<file path="src/rtl/irq_pkg.sv">
// Shared constants, FSM state type and priority encoder
// for the interrupt pending latch.
package irq_pkg;

    localparam int IRQ_N    = 4;
    localparam int IRQ_ID_W = 2;

    typedef enum logic {
        IDLE    = 1'b0,
        PRESENT = 1'b1
    } irq_state_t;

    // Highest set index wins
    function automatic logic [1:0] prio_enc4(logic [3:0] v);
        logic [1:0] r;
        if (v[3])      r = 2'd3;
        else if (v[2]) r = 2'd2;
        else if (v[1]) r = 2'd1;
        else           r = 2'd0;
        return r;
    endfunction

endpackage

</file>
<file path="src/rtl/irq_pending_latch_if.sv">
// Request, handshake and status bundle between
// the interrupt source side and the pending latch.
interface irq_pending_latch_if;
    import irq_pkg::*;

    logic [IRQ_N-1:0]    irq_in;
    logic [IRQ_N-1:0]    irq_mask;
    logic                irq_ack;
    logic                irq_valid;
    logic [IRQ_ID_W-1:0] irq_id;
    logic [IRQ_N-1:0]    pending;
    logic [IRQ_N-1:0]    missed;

    modport master (
        output irq_in, irq_mask, irq_ack,
        input  irq_valid, irq_id, pending, missed
    );

    modport slave (
        input  irq_in, irq_mask, irq_ack,
        output irq_valid, irq_id, pending, missed
    );

endinterface

</file>
<file path="src/rtl/irq_edge_sync.sv">
// Two-flop synchronizer plus delay flop; pulses
// one cycle on each synchronized rising edge.
module irq_edge_sync (
    input  logic clk,
    input  logic rst,
    input  logic async_in,
    output logic rise_pulse
);

    logic s1_q, s2_q, s3_q;

    always_ff @(posedge clk or posedge rst) begin
        if (rst) begin
            s1_q <= 1'b0;
            s2_q <= 1'b0;
            s3_q <= 1'b0;
        end else begin
            s1_q <= async_in;
            s2_q <= s1_q;
            s3_q <= s2_q;
        end
    end

    assign rise_pulse = s2_q & ~s3_q;

endmodule

</file>
<file path="src/rtl/irq_pending_latch.sv">
// Sticky pending/missed registers, priority select
// and valid/ack presentation FSM.
module irq_pending_latch
    import irq_pkg::*;
#(
    parameter int N    = IRQ_N,
    parameter int ID_W = IRQ_ID_W
) (
    input  logic                 clk,
    input  logic                 rst,
    irq_pending_latch_if.slave   bus
);

    logic [N-1:0]    rise;
    logic [N-1:0]    clr;
    logic [N-1:0]    eligible;
    logic [N-1:0]    pending_q, pending_d;
    logic [N-1:0]    missed_q, missed_d;
    logic [ID_W-1:0] id_q, id_d;
    irq_state_t      state_q, state_d;

    for (genvar i = 0; i < N; i++) begin : g_sync
        irq_edge_sync u_sync (
            .clk        (clk),
            .rst        (rst),
            .async_in   (bus.irq_in[i]),
            .rise_pulse (rise[i])
        );
    end

    assign eligible = pending_q & bus.irq_mask;

    // A new edge on the bit being cleared wins over the clear
    always_comb begin
        clr = '0;
        if (state_q == PRESENT && bus.irq_ack)
            clr[id_q] = 1'b1;
        pending_d = (pending_q & ~clr) | rise;
        missed_d  = (missed_q & ~clr) | (rise & pending_q & ~clr);
    end

    always_comb begin
        state_d = state_q;
        id_d    = id_q;
        unique case (state_q)
            IDLE: begin
                if (|eligible) begin
                    state_d = PRESENT;
                    id_d    = prio_enc4(eligible);
                end
            end
            PRESENT: begin
                if (bus.irq_ack)
                    state_d = IDLE;
            end
            default: state_d = IDLE;
        endcase
    end

    always_ff @(posedge clk or posedge rst) begin
        if (rst) begin
            pending_q <= '0;
            missed_q  <= '0;
            id_q      <= '0;
            state_q   <= IDLE;
        end else begin
            pending_q <= pending_d;
            missed_q  <= missed_d;
            id_q      <= id_d;
            state_q   <= state_d;
        end
    end

    assign bus.irq_valid = (state_q == PRESENT);
    assign bus.irq_id    = id_q;
    assign bus.pending   = pending_q;
    assign bus.missed    = missed_q;

endmodule

</file>
<file path="src/flat_wrapper.sv">
// flat-port wrapper written by rule: the top's interface ports become plain ports
module irq_pending_latch_flat import irq_pkg::*;
#(
    parameter int N    = IRQ_N,
    parameter int ID_W = IRQ_ID_W
)
  (clk, rst, bus_irq_in, bus_irq_mask, bus_irq_ack, bus_irq_valid, bus_irq_id, bus_pending, bus_missed);
  irq_pending_latch_if bus_i ();
  input  logic clk;
  input  logic rst;
  input wire logic [$bits(bus_i.irq_in)-1:0] bus_irq_in;
  input wire logic [$bits(bus_i.irq_mask)-1:0] bus_irq_mask;
  input wire logic [$bits(bus_i.irq_ack)-1:0] bus_irq_ack;
  output wire logic [$bits(bus_i.irq_valid)-1:0] bus_irq_valid;
  output wire logic [$bits(bus_i.irq_id)-1:0] bus_irq_id;
  output wire logic [$bits(bus_i.pending)-1:0] bus_pending;
  output wire logic [$bits(bus_i.missed)-1:0] bus_missed;
  assign bus_i.irq_in = bus_irq_in;
  assign bus_i.irq_mask = bus_irq_mask;
  assign bus_i.irq_ack = bus_irq_ack;
  assign bus_irq_valid = bus_i.irq_valid;
  assign bus_irq_id = bus_i.irq_id;
  assign bus_pending = bus_i.pending;
  assign bus_missed = bus_i.missed;
  irq_pending_latch #(.N(N), .ID_W(ID_W)) u_core (.clk(clk), .rst(rst), .bus(bus_i));
endmodule
</file>
<file path="config.mk">
export PLATFORM = asap7
export DESIGN_NAME = irq_pending_latch_flat
export DESIGN_NICKNAME = d
export VERILOG_FILES = /design/src/rtl/irq_pkg.sv /design/src/rtl/irq_pending_latch_if.sv /design/src/rtl/irq_edge_sync.sv /design/src/rtl/irq_pending_latch.sv /design/src/flat_wrapper.sv
export SDC_FILE = /design/constraint.sdc
export NUM_CORES = 1
export LEC_CHECK = 0
export ABC_AREA = 1
export BUFFER_PORTS_ARGS = -buffer_cell BUFx3_ASAP7_75t_R
export CAP_MARGIN = 20
export CORE_UTILIZATION = 40
export CORNER = TC
export DETAILED_ROUTE_END_ITERATION = 12
export HOLD_SLACK_MARGIN = 15.0
export SETUP_SLACK_MARGIN = 20.0
export SYNTH_ARGS = -nofsm -noshare
export SYNTH_HDL_FRONTEND = slang
export SYNTH_SLANG_ARGS = --single-unit
</file>
<file path="constraint.sdc">
# times in ps, capacitances in fF
create_clock -name clk -period 330 [get_ports clk]
set_input_delay 49.5 -clock clk [delete_from_list [all_inputs] [get_ports clk]]
set_output_delay 49.5 -clock clk [all_outputs]
set_load 3 [all_outputs]
</file>
==> reports/results.ini, run 1 <==
[route]
num_vias=883
drt_iter0_drc=13
drcViolationCount=0
viasPerCell=4.75
drtAntennaViolNets=0
wl_per_cell_um=1.11
drt_first_pass_iters=2
wirelength_um=206

[final_layout]
n_antenna_cell=0
seq_area_sq_um=8.72
filler_cell_count=195
multi_input_area_sq_um=3.91
drive_above_1_share_pct=32.6
final_nets=156
syn_to_final_growth_pct=35.9
finalNonFillerCells=186

[timing]
fin_tns_setup_ps=0
finalCritPeriodShare_pct=72.7
finalMaxSlewViolations=0
setup_viol=0
holdWs_ps=26.5
rsz0062_at_grt=false
max_freq_ghz=4.17
min_period_ps=240
skew_ps=4.55
slew_headroom_pct=40.1
hold_viol=0
worst_pin_slew_ps=192

[global_routing]
grt_pass1_vias=873
grt_start_max_net_pins=24
overflow=0
grtUsageTotal_pct=4.60
grt_pass1_wl_um=354

[synthesis]
yosysMostFrequentCell=DFFASRHQNx1
synthTopCellsByCount=DFFASRHQNx1 (23), INVx1 (19), NOR2x1 (8), OAI21x1 (7), NAND2x1 (6)
synth_seq_area_share_pct=62.3
netlist.area_leader.share_pct=62.3
synth_ff_type=DFFASRHQNx1
syn-instance-count=89
synth_warnings=1
async_flop_share_pct=100
ys_seq_elements=23
avgSynthCellArea_sq_um=0.157
synth_area_leaders=DFFASRHQNx1 (62%), INVx1 (5.9%), OAI21x1 (5.8%)
yosys.area.top_type=DFFASRHQNx1
synth.cell_area_sq_um=14.0
synth_cell_types=17

[clocking]
cts.path.max_buffers=2
insertion_delay_ps=48
cts_setup_buffers=0
numCtsBuffers=3
h-tree-depth=1
cts-resized-gates=0
cts-root-buf=BUFx2
clkTransAtPathRegs_ps=39
cts_tree=done
clock-sinks=23

[pwr]
p_sw_w=0.000120
p_sw_share_pct=39.4
p_per_area_mw_per_mm2=16000
p_clk_share_pct=15.2
vdd_drop_max_mv=8.21
p_int_w=0.000185
power_w=0.000304
p_seq_share_pct=41.7
leakagePower_nw=11.9
combPwrFrac_pct=43.0

[setup_path]
cp-end-kind=output port
critPathMaxFanout=4
required_ps=281
cp-start-kind=register
regToRegSetupSlack_ps=136
crit_arrival_ps=190
crit_type=register to output port

[status]
status=finished clean

[floorplanning]
start_util_pct=41.9
die_x_um=7.92
die_area_sq_um=62.6
die_h_um=7.92
core-area_sq_um=33.4
ioPinCount=22
placementRows=21

[placed_design]
portBuffers=21
gp_congestion=0.485
dp_hpwl_um=162
dp.cells=174

[job]
cap_violations=0

[min_path]
min_path_type=primary input to register

layer usage:
layer	wire length, um	part of all wire (%)	vias up	GRT usage, %
M7	0	0	-	0
M6	0	0	0	0
M5	7	3.4	0	2.07
M4	22	11	9	2.41
M3	97	47	37	8.56
M2	79	38	490	9.82
M1	-	-	347	-
worst paths after layout:
kind / end / startpoint / depth (start not counted)
worst max-delay path: bus_irq_valid / u_core.bus.irq_valid$_DFF_PP0_ / 2
worst min-delay path: u_core.g_sync[3].u_sync.s1_q$_DFF_PP0_ / bus_irq_in[3] / 3
worst max register to register: u_core.bus.pending[3]$_DFF_PP0_ / u_core.bus.irq_valid$_DFF_PP0_ / 5
worst min register to register: u_core.g_sync[3].u_sync.s2_q$_DFF_PP0_ / u_core.g_sync[3].u_sync.s1_q$_DFF_PP0_ / 1
max in group asynchronous: u_core.g_sync[2].u_sync.s3_q$_DFF_PP0_ / rst / 2
min in group asynchronous: u_core.g_sync[0].u_sync.s1_q$_DFF_PP0_ / rst / 2
critical path, stage by stage (launching register included):
cell         delay (ps)
DFFASRHQNx1          97
INVx6                21
BUFx3                24
registers in the layout, summed over array words and instances, names as in the netlist:
signal,cells
u_core.bus.missed,4
u_core.bus.pending,4
u_core.g_sync.u_sync.s1_q,4
u_core.g_sync.u_sync.s2_q,4
u_core.g_sync.u_sync.s3_q,4
u_core.bus.irq_id,2
u_core.bus.irq_valid,1
cell type report:
type | count | area share, %
inverter | 26 | 6.97
sequential | 23 | 45.8
clock buffer | 4 | 2.22
timing repair buffer | 29 | 12.7
multi-input combinational | 39 | 20.5
tap | 42 | 6.44
tie | 23 | 5.29
power by group through the flow:
stage / Clock, W / Combinational (W) / Sequential [W]
6_report: 0.0000463 / 0.000131 / 0.000127
5_1_grt: 0.0000501 / 0.000137 / 0.000129
4_1_cts: 0.0000472 / 0.000132 / 0.000127
3_5_place_dp: 0 / 0.000130 / 0.000130
3_3_place_gp: 0 / 0.000130 / 0.000129
2_1_floorplan: 0 / 0.0000920 / 0.000128
layout by cell type (no fill, tap or decap):
cell type / count
DFFASRHQNx1: 23
TIEHIx1: 23
BUFx3: 21
INVx1: 19
BUFx2: 11
NOR2x1: 8
OAI21x1: 7
NAND2x1: 6
INVx2: 4
AO21x1: 3
AND3x1: 3
OA21x2: 3
INVx3: 2
NAND2x2: 2
AOI21x1: 2
OR3x1: 2
AND2x2: 2
INVx6: 1
NAND3x1: 1
BUFx10: 1
repair_timing:
action                                 in CTS  in global routing
hold buffers                                8                  0
endpoints found under the hold margin       4                  0
setup endpoints to repair                   0                  0
through the flow:
stage                     util, %  worst slack (ps)  area [sq um]
final                        57.0              90.1          19.0
after global routing         57.0              81.8          19.0
after CTS                    57.0              88.3          19.0
after detailed placement     54.0               139          18.0
after global placement       54.0               142          18.0
after floorplan                 -               142          15.0
cells by family (layout without fill, tap and decap cells):
logic type / Yosys count / after routing / share of synthesized area [%]
other: 1 / 23 / 0.313
and+or+nand+nor: 24 / 24 / 16.4
DFF: 23 / 23 / 62.3
AOI/OAI and AO/OA: 15 / 15 / 11.6
buffers and inverters: 26 / 59 / 9.48
Note: power is estimated with default switching activity, not from simulation.
==> run 2: changes to the inputs <==
==> constraint.sdc (replaced) <==
# times in ps, capacitances in fF
create_clock -name clk -period 215 [get_ports clk]
set_input_delay 32.25 -clock clk [delete_from_list [all_inputs] [get_ports clk]]
set_output_delay 32.25 -clock clk [all_outputs]
set_load 3 [all_outputs]
==> reports/results.ini, run 2 (synthesized netlist as in run 1, its figures left out) <==
[final_layout]
filler_cell_count=189
drive_above_1_share_pct=42.6
final_nets=174
final_common_cell=BUFx3
multi_input_area_sq_um=3.95
n_antenna_cell=0
seq_area_sq_um=8.72
finish.utilization_pct=62.3
fin_area_sq_um=20.8
layout.cells.most_common_list=BUFx3 (28), DFFASRHQNx1 (23), TIEHIx1 (23)
syn_to_final_growth_pct=48.5

[timing]
finalCritPeriodShare_pct=91.7
max_freq_ghz=5.07
finalMaxSlewViolations=0
setup_viol=0
skew_ps=4.81
worst_pin_slew_ps=66.6
setup_ws_ps=17.9
rsz0062_at_grt=true
holdWs_ps=19.9
min_period_ps=197
hold_viol=0
fin_tns_setup_ps=0
slew_headroom_pct=79.2

[floorplanning]
die_area_sq_um=62.6
start_util_pct=41.9
core-area_sq_um=33.4
ioPinCount=22
placementRows=21
die_h_um=7.92
die_x_um=7.92

[setup_path]
cp-start-kind=register
critPathMaxFanout=2
cp-end-kind=output port
required_ps=183
crit_arrival_ps=165
cpPeakStageDelay_ps=84
critPathSlowestCell=DFFASRHQNx1
critPathBufInv=2
crit_chain=INVx6 -> BUFx6f
regToRegSetupSlack_ps=23
crit_type=register to output port
critPathTopFamily=flip-flops

[route]
drt_iter0_drc=29
wirelength_m2_um=90
drcViolationCount=0
drt_first_pass_iters=2
wl_m4_um=19
wl_per_cell_um=1.07
drtAntennaViolNets=0
wirelength_um=218
viasPerCell=4.51
num_vias=920
wl_m3_um=101

[clocking]
numCtsBuffers=3
cts.path.max_buffers=2
insertion_delay_ps=49
cts-root-buf=BUFx2
h-tree-depth=1
clock-sinks=23
cts_tree=done
clkTransAtPathRegs_ps=39

[global_routing]
overflow=0
grtUsageTotal_pct=4.93
grt_pass1_wl_um=377
grt_pass1_vias=920
grt_start_max_net_pins=24

[min_path]
min_path_type=primary input to async pin

[pwr]
p_per_area_mw_per_mm2=25200
leakagePower_nw=14.4
vdd_drop_max_mv=13.9

[placed_design]
gp_congestion=0.475
place_area_sq_um=18.2
portBuffers=21
dp_hpwl_um=163
dp_slack_ps=36.8

[status]
status=finished clean

[job]
cap_violations=0

## run 2: worst paths after layout
kind,start,endpoint,cells after the start
worst max-delay path,u_core.bus.irq_valid$_DFF_PP0_,bus_irq_valid,2
worst min-delay path,rst,u_core.g_sync[3].u_sync.s1_q$_DFF_PP0_,4
worst max register to register,u_core.bus.irq_valid$_DFF_PP0_,u_core.bus.pending[2]$_DFF_PP0_,6
worst min register to register,u_core.g_sync[0].u_sync.s1_q$_DFF_PP0_,u_core.g_sync[0].u_sync.s2_q$_DFF_PP0_,1
max in group asynchronous,rst,u_core.bus.missed[2]$_DFF_PP0_,4
min in group clk,bus_irq_mask[1],u_core.bus.irq_id[0]$_DFFE_PP0P_,5
## run 2: layout make-up
| type | instances | area share (%) |
|---|---|---|
| repair buffers | 47 | 19.8 |
| flip-flops and latches | 23 | 41.9 |
| well taps | 42 | 5.89 |
| inverters | 26 | 6.45 |
| tie cells | 23 | 4.84 |
| clock buffers | 4 | 2.03 |
| multi-input cells | 39 | 19.0 |
## run 2: timing repair
item / CTS / global route
setup endpoints to repair: 6 / 12
gates cloned: 0 / 0
gates resized for setup: 2 / 9
hold endpoints to repair: 29 / 0
hold buffers: 15 / 0
setup buffers: 6 / 3
## run 2: per-stage QoR
step | instances | total power (W)
final | 204 | 0.000523
after global routing | 204 | 0.000543
after CTS | 201 | 0.000503
after detailed placement | 176 | 0.000403
after global placement | 176 | 0.000401
after floorplan | 111 | 0.000337
## run 2: worst register-to-register path, delay by kind of cell (launching register included)
family	cells	stage delay, ps
AOI/OAI and AO/OA	1	13
and+or+nand+nor	2	34
DFF	1	82
buffers and inverters	3	46
## run 2: metal layers
layer | share of wire (%) | vias to the layer above | track usage [%]
M3 | 46 | 39 | 9.57
M2 | 41 | 489 | 10.8
M6 | 0 | 0 | 0
M5 | 2.8 | 0 | 2.00
M4 | 8.7 | 9 | 2.00
M1 | - | 383 | -
M7 | 0 | - | 0
## run 2: power by group
part           switching [W]  internal [W]   total, W
logic               0.000134      0.000134   0.000268
registers          0.0000243      0.000160   0.000184
clock network      0.0000371     0.0000339  0.0000710
==> run 3: changes to the inputs <==
--- a/config.mk
+++ b/config.mk
@@ -8,10 +8,13 @@
 export ABC_AREA = 1
 export BUFFER_PORTS_ARGS = -buffer_cell BUFx3_ASAP7_75t_R
 export CAP_MARGIN = 20
-export CORE_UTILIZATION = 40
+export CELL_PAD_IN_SITES_DETAIL_PLACEMENT = 2
+export CELL_PAD_IN_SITES_GLOBAL_PLACEMENT = 2
+export CORE_UTILIZATION = 33
 export CORNER = TC
 export DETAILED_ROUTE_END_ITERATION = 12
 export HOLD_SLACK_MARGIN = 15.0
+export PLACE_DENSITY_LB_ADDON = 0.1
 export SETUP_SLACK_MARGIN = 20.0
 export SYNTH_ARGS = -nofsm -noshare
 export SYNTH_HDL_FRONTEND = slang
==> reports/results.ini, run 3 (synthesized netlist as in run 1, its figures left out) <==
[status]
status=finished clean

[global_routing]
grt_pass1_vias=967
grt_pass1_wl_um=440
grt_start_max_net_pins=24
overflow=0
grtUsageTotal_pct=4.98

[setup_path]
required_ps=183
cp-end-kind=output port
rr_startpoint=u_core.bus.irq_valid$_DFF_PP0_
critPathMaxFanout=2
critPathBufInv=2
rr_worst_depth=6
crit_chain=INVx6 -> BUFx6f
cp-start-kind=register
crit_arrival_ps=164
r2r_end=u_core.bus.pending[3]$_DFF_PP0_
critPathSlowestCell=DFFASRHQNx1
regToRegSetupSlack_ps=24
cpPeakStageDelay_ps=84
critPathTopFamily=flip-flops
crit_type=register to output port

[clocking]
h-tree-depth=1
numCtsBuffers=3
insertion_delay_ps=47
clock-sinks=23
cts_tree=done
cts.path.max_buffers=2
clkTransAtPathRegs_ps=36
cts-root-buf=BUFx2

[final_layout]
final_nets=173
filler_cell_count=294
seq_area_sq_um=8.72
drive_above_1_share_pct=41.6
syn_to_final_growth_pct=47.8
n_antenna_cell=0
final_common_cell=BUFx3
layout.cells.most_common_list=BUFx3 (28), DFFASRHQNx1 (23), TIEHIx1 (23)
multi_input_area_sq_um=3.94

[floorplanning]
die_h_um=8.51
start_util_pct=34.8
ioPinCount=22
die_area_sq_um=72.5
core-area_sq_um=40.2
die_x_um=8.51
placementRows=23

[timing]
hold_viol=0
fin_tns_setup_ps=0
worst_pin_slew_ps=67.3
rsz0062_at_grt=true
setup_ws_ps=19.0
min_period_ps=196
setup_viol=0
slew_headroom_pct=79.0
finalMaxSlewViolations=0
finalCritPeriodShare_pct=91.2
skew_ps=4.75
max_freq_ghz=5.10
holdWs_ps=20.0

[pwr]
p_clk_share_pct=10.7
p_seq_share_pct=36.2
p_sw_share_pct=38.6
p_sw_w=0.000196
leakagePower_nw=14.0
vdd_drop_max_mv=5.48
combPwrFrac_pct=53.2
p_int_w=0.000313
p_per_area_mw_per_mm2=24600
power_w=0.000509

[placed_design]
dp_hpwl_um=188
gp_congestion=0.477
dp_slack_ps=29.8
portBuffers=21

[route]
drtAntennaViolNets=0
drcViolationCount=0
num_vias=956
wl_m3_um=135
drt_first_pass_iters=2
wirelength_um=260
dr.max_layer_used=M5
wl_m4_um=24
drt_iter0_drc=23
viasPerCell=4.62
wirelength_m2_um=93
wl_per_cell_um=1.26

[min_path]
min_from=bus_irq_mask[3]
hold_path_depth=5
min_to=u_core.bus.irq_id[0]$_DFFE_PP0P_
min_path_type=primary input to register

[job]
cap_violations=0

-- run 3: area by class of cell --
cell class	count	area share (%)
timing repair buffer	46	19.6
clock buffer	4	1.41
tap	46	6.48
sequential	23	42.1
multi-input combinational	39	19.0
tie	23	4.86
inverter	26	6.48
-- run 3: timing repair --
action | CTS | global route
endpoints found under the setup margin | 7 | 12
resized for setup | 2 | 8
hold buffers | 13 | 1
hold endpoints to repair | 27 | 1
setup buffers | 7 | 2
-- run 3: layer usage --
layer | GRT usage (%) | up-vias
M7 | 0 | -
M6 | 0 | 0
M5 | 1.50 | 0
M4 | 2.20 | 10
M3 | 10.5 | 37
M2 | 10.2 | 528
M1 | - | 381
-- run 3: through the flow --
step | utilization, % | instances | area, sq um
after floorplan | - | 111 | 15.0
after global placement | 45.5 | 180 | 18.3
after detailed placement | 45.5 | 180 | 18.3
after CTS | 50.3 | 204 | 20.2
after global routing | 51.4 | 207 | 20.7
final | 51.4 | 207 | 20.7
-- run 3: worst max-delay path by stage --
stage,from,endpoint,slack (ps),cells after the start
CTS,u_core.bus.irq_valid$_DFF_PP0_,bus_irq_valid,18,2
global placement,u_core.bus.pending[3]$_DFF_PP0_,u_core.bus.irq_id[0]$_DFFE_PP0P_,34,5
finish,u_core.bus.irq_valid$_DFF_PP0_,bus_irq_valid,19,2
floorplan,u_core.bus.irq_valid$_DFF_PP0_,u_core.bus.pending[2]$_DFF_PP0_,27,5
detailed placement,u_core.bus.pending[3]$_DFF_PP0_,u_core.bus.irq_id[0]$_DFFE_PP0P_,30,5
global route,u_core.bus.irq_valid$_DFF_PP0_,bus_irq_valid,11,2
-- run 3: power groups by stage --
stage | clock network, W | logic [W] | registers (W)
global placement | 0 | 0.000208 | 0.000195
detailed placement | 0 | 0.000211 | 0.000196
finish | 0.0000544 | 0.000271 | 0.000184
global route | 0.0000604 | 0.000285 | 0.000186
floorplan | 0 | 0.000141 | 0.000196
CTS | 0.0000559 | 0.000255 | 0.000184
-- run 3: worst register-to-register path, stage by stage (launching register included) --
cell         delay [ps]
DFFASRHQNx1          82
INVx6                12
BUFx3                24
NAND2x2              14
INVx2                10
AND3x1               21
OAI21x1              14
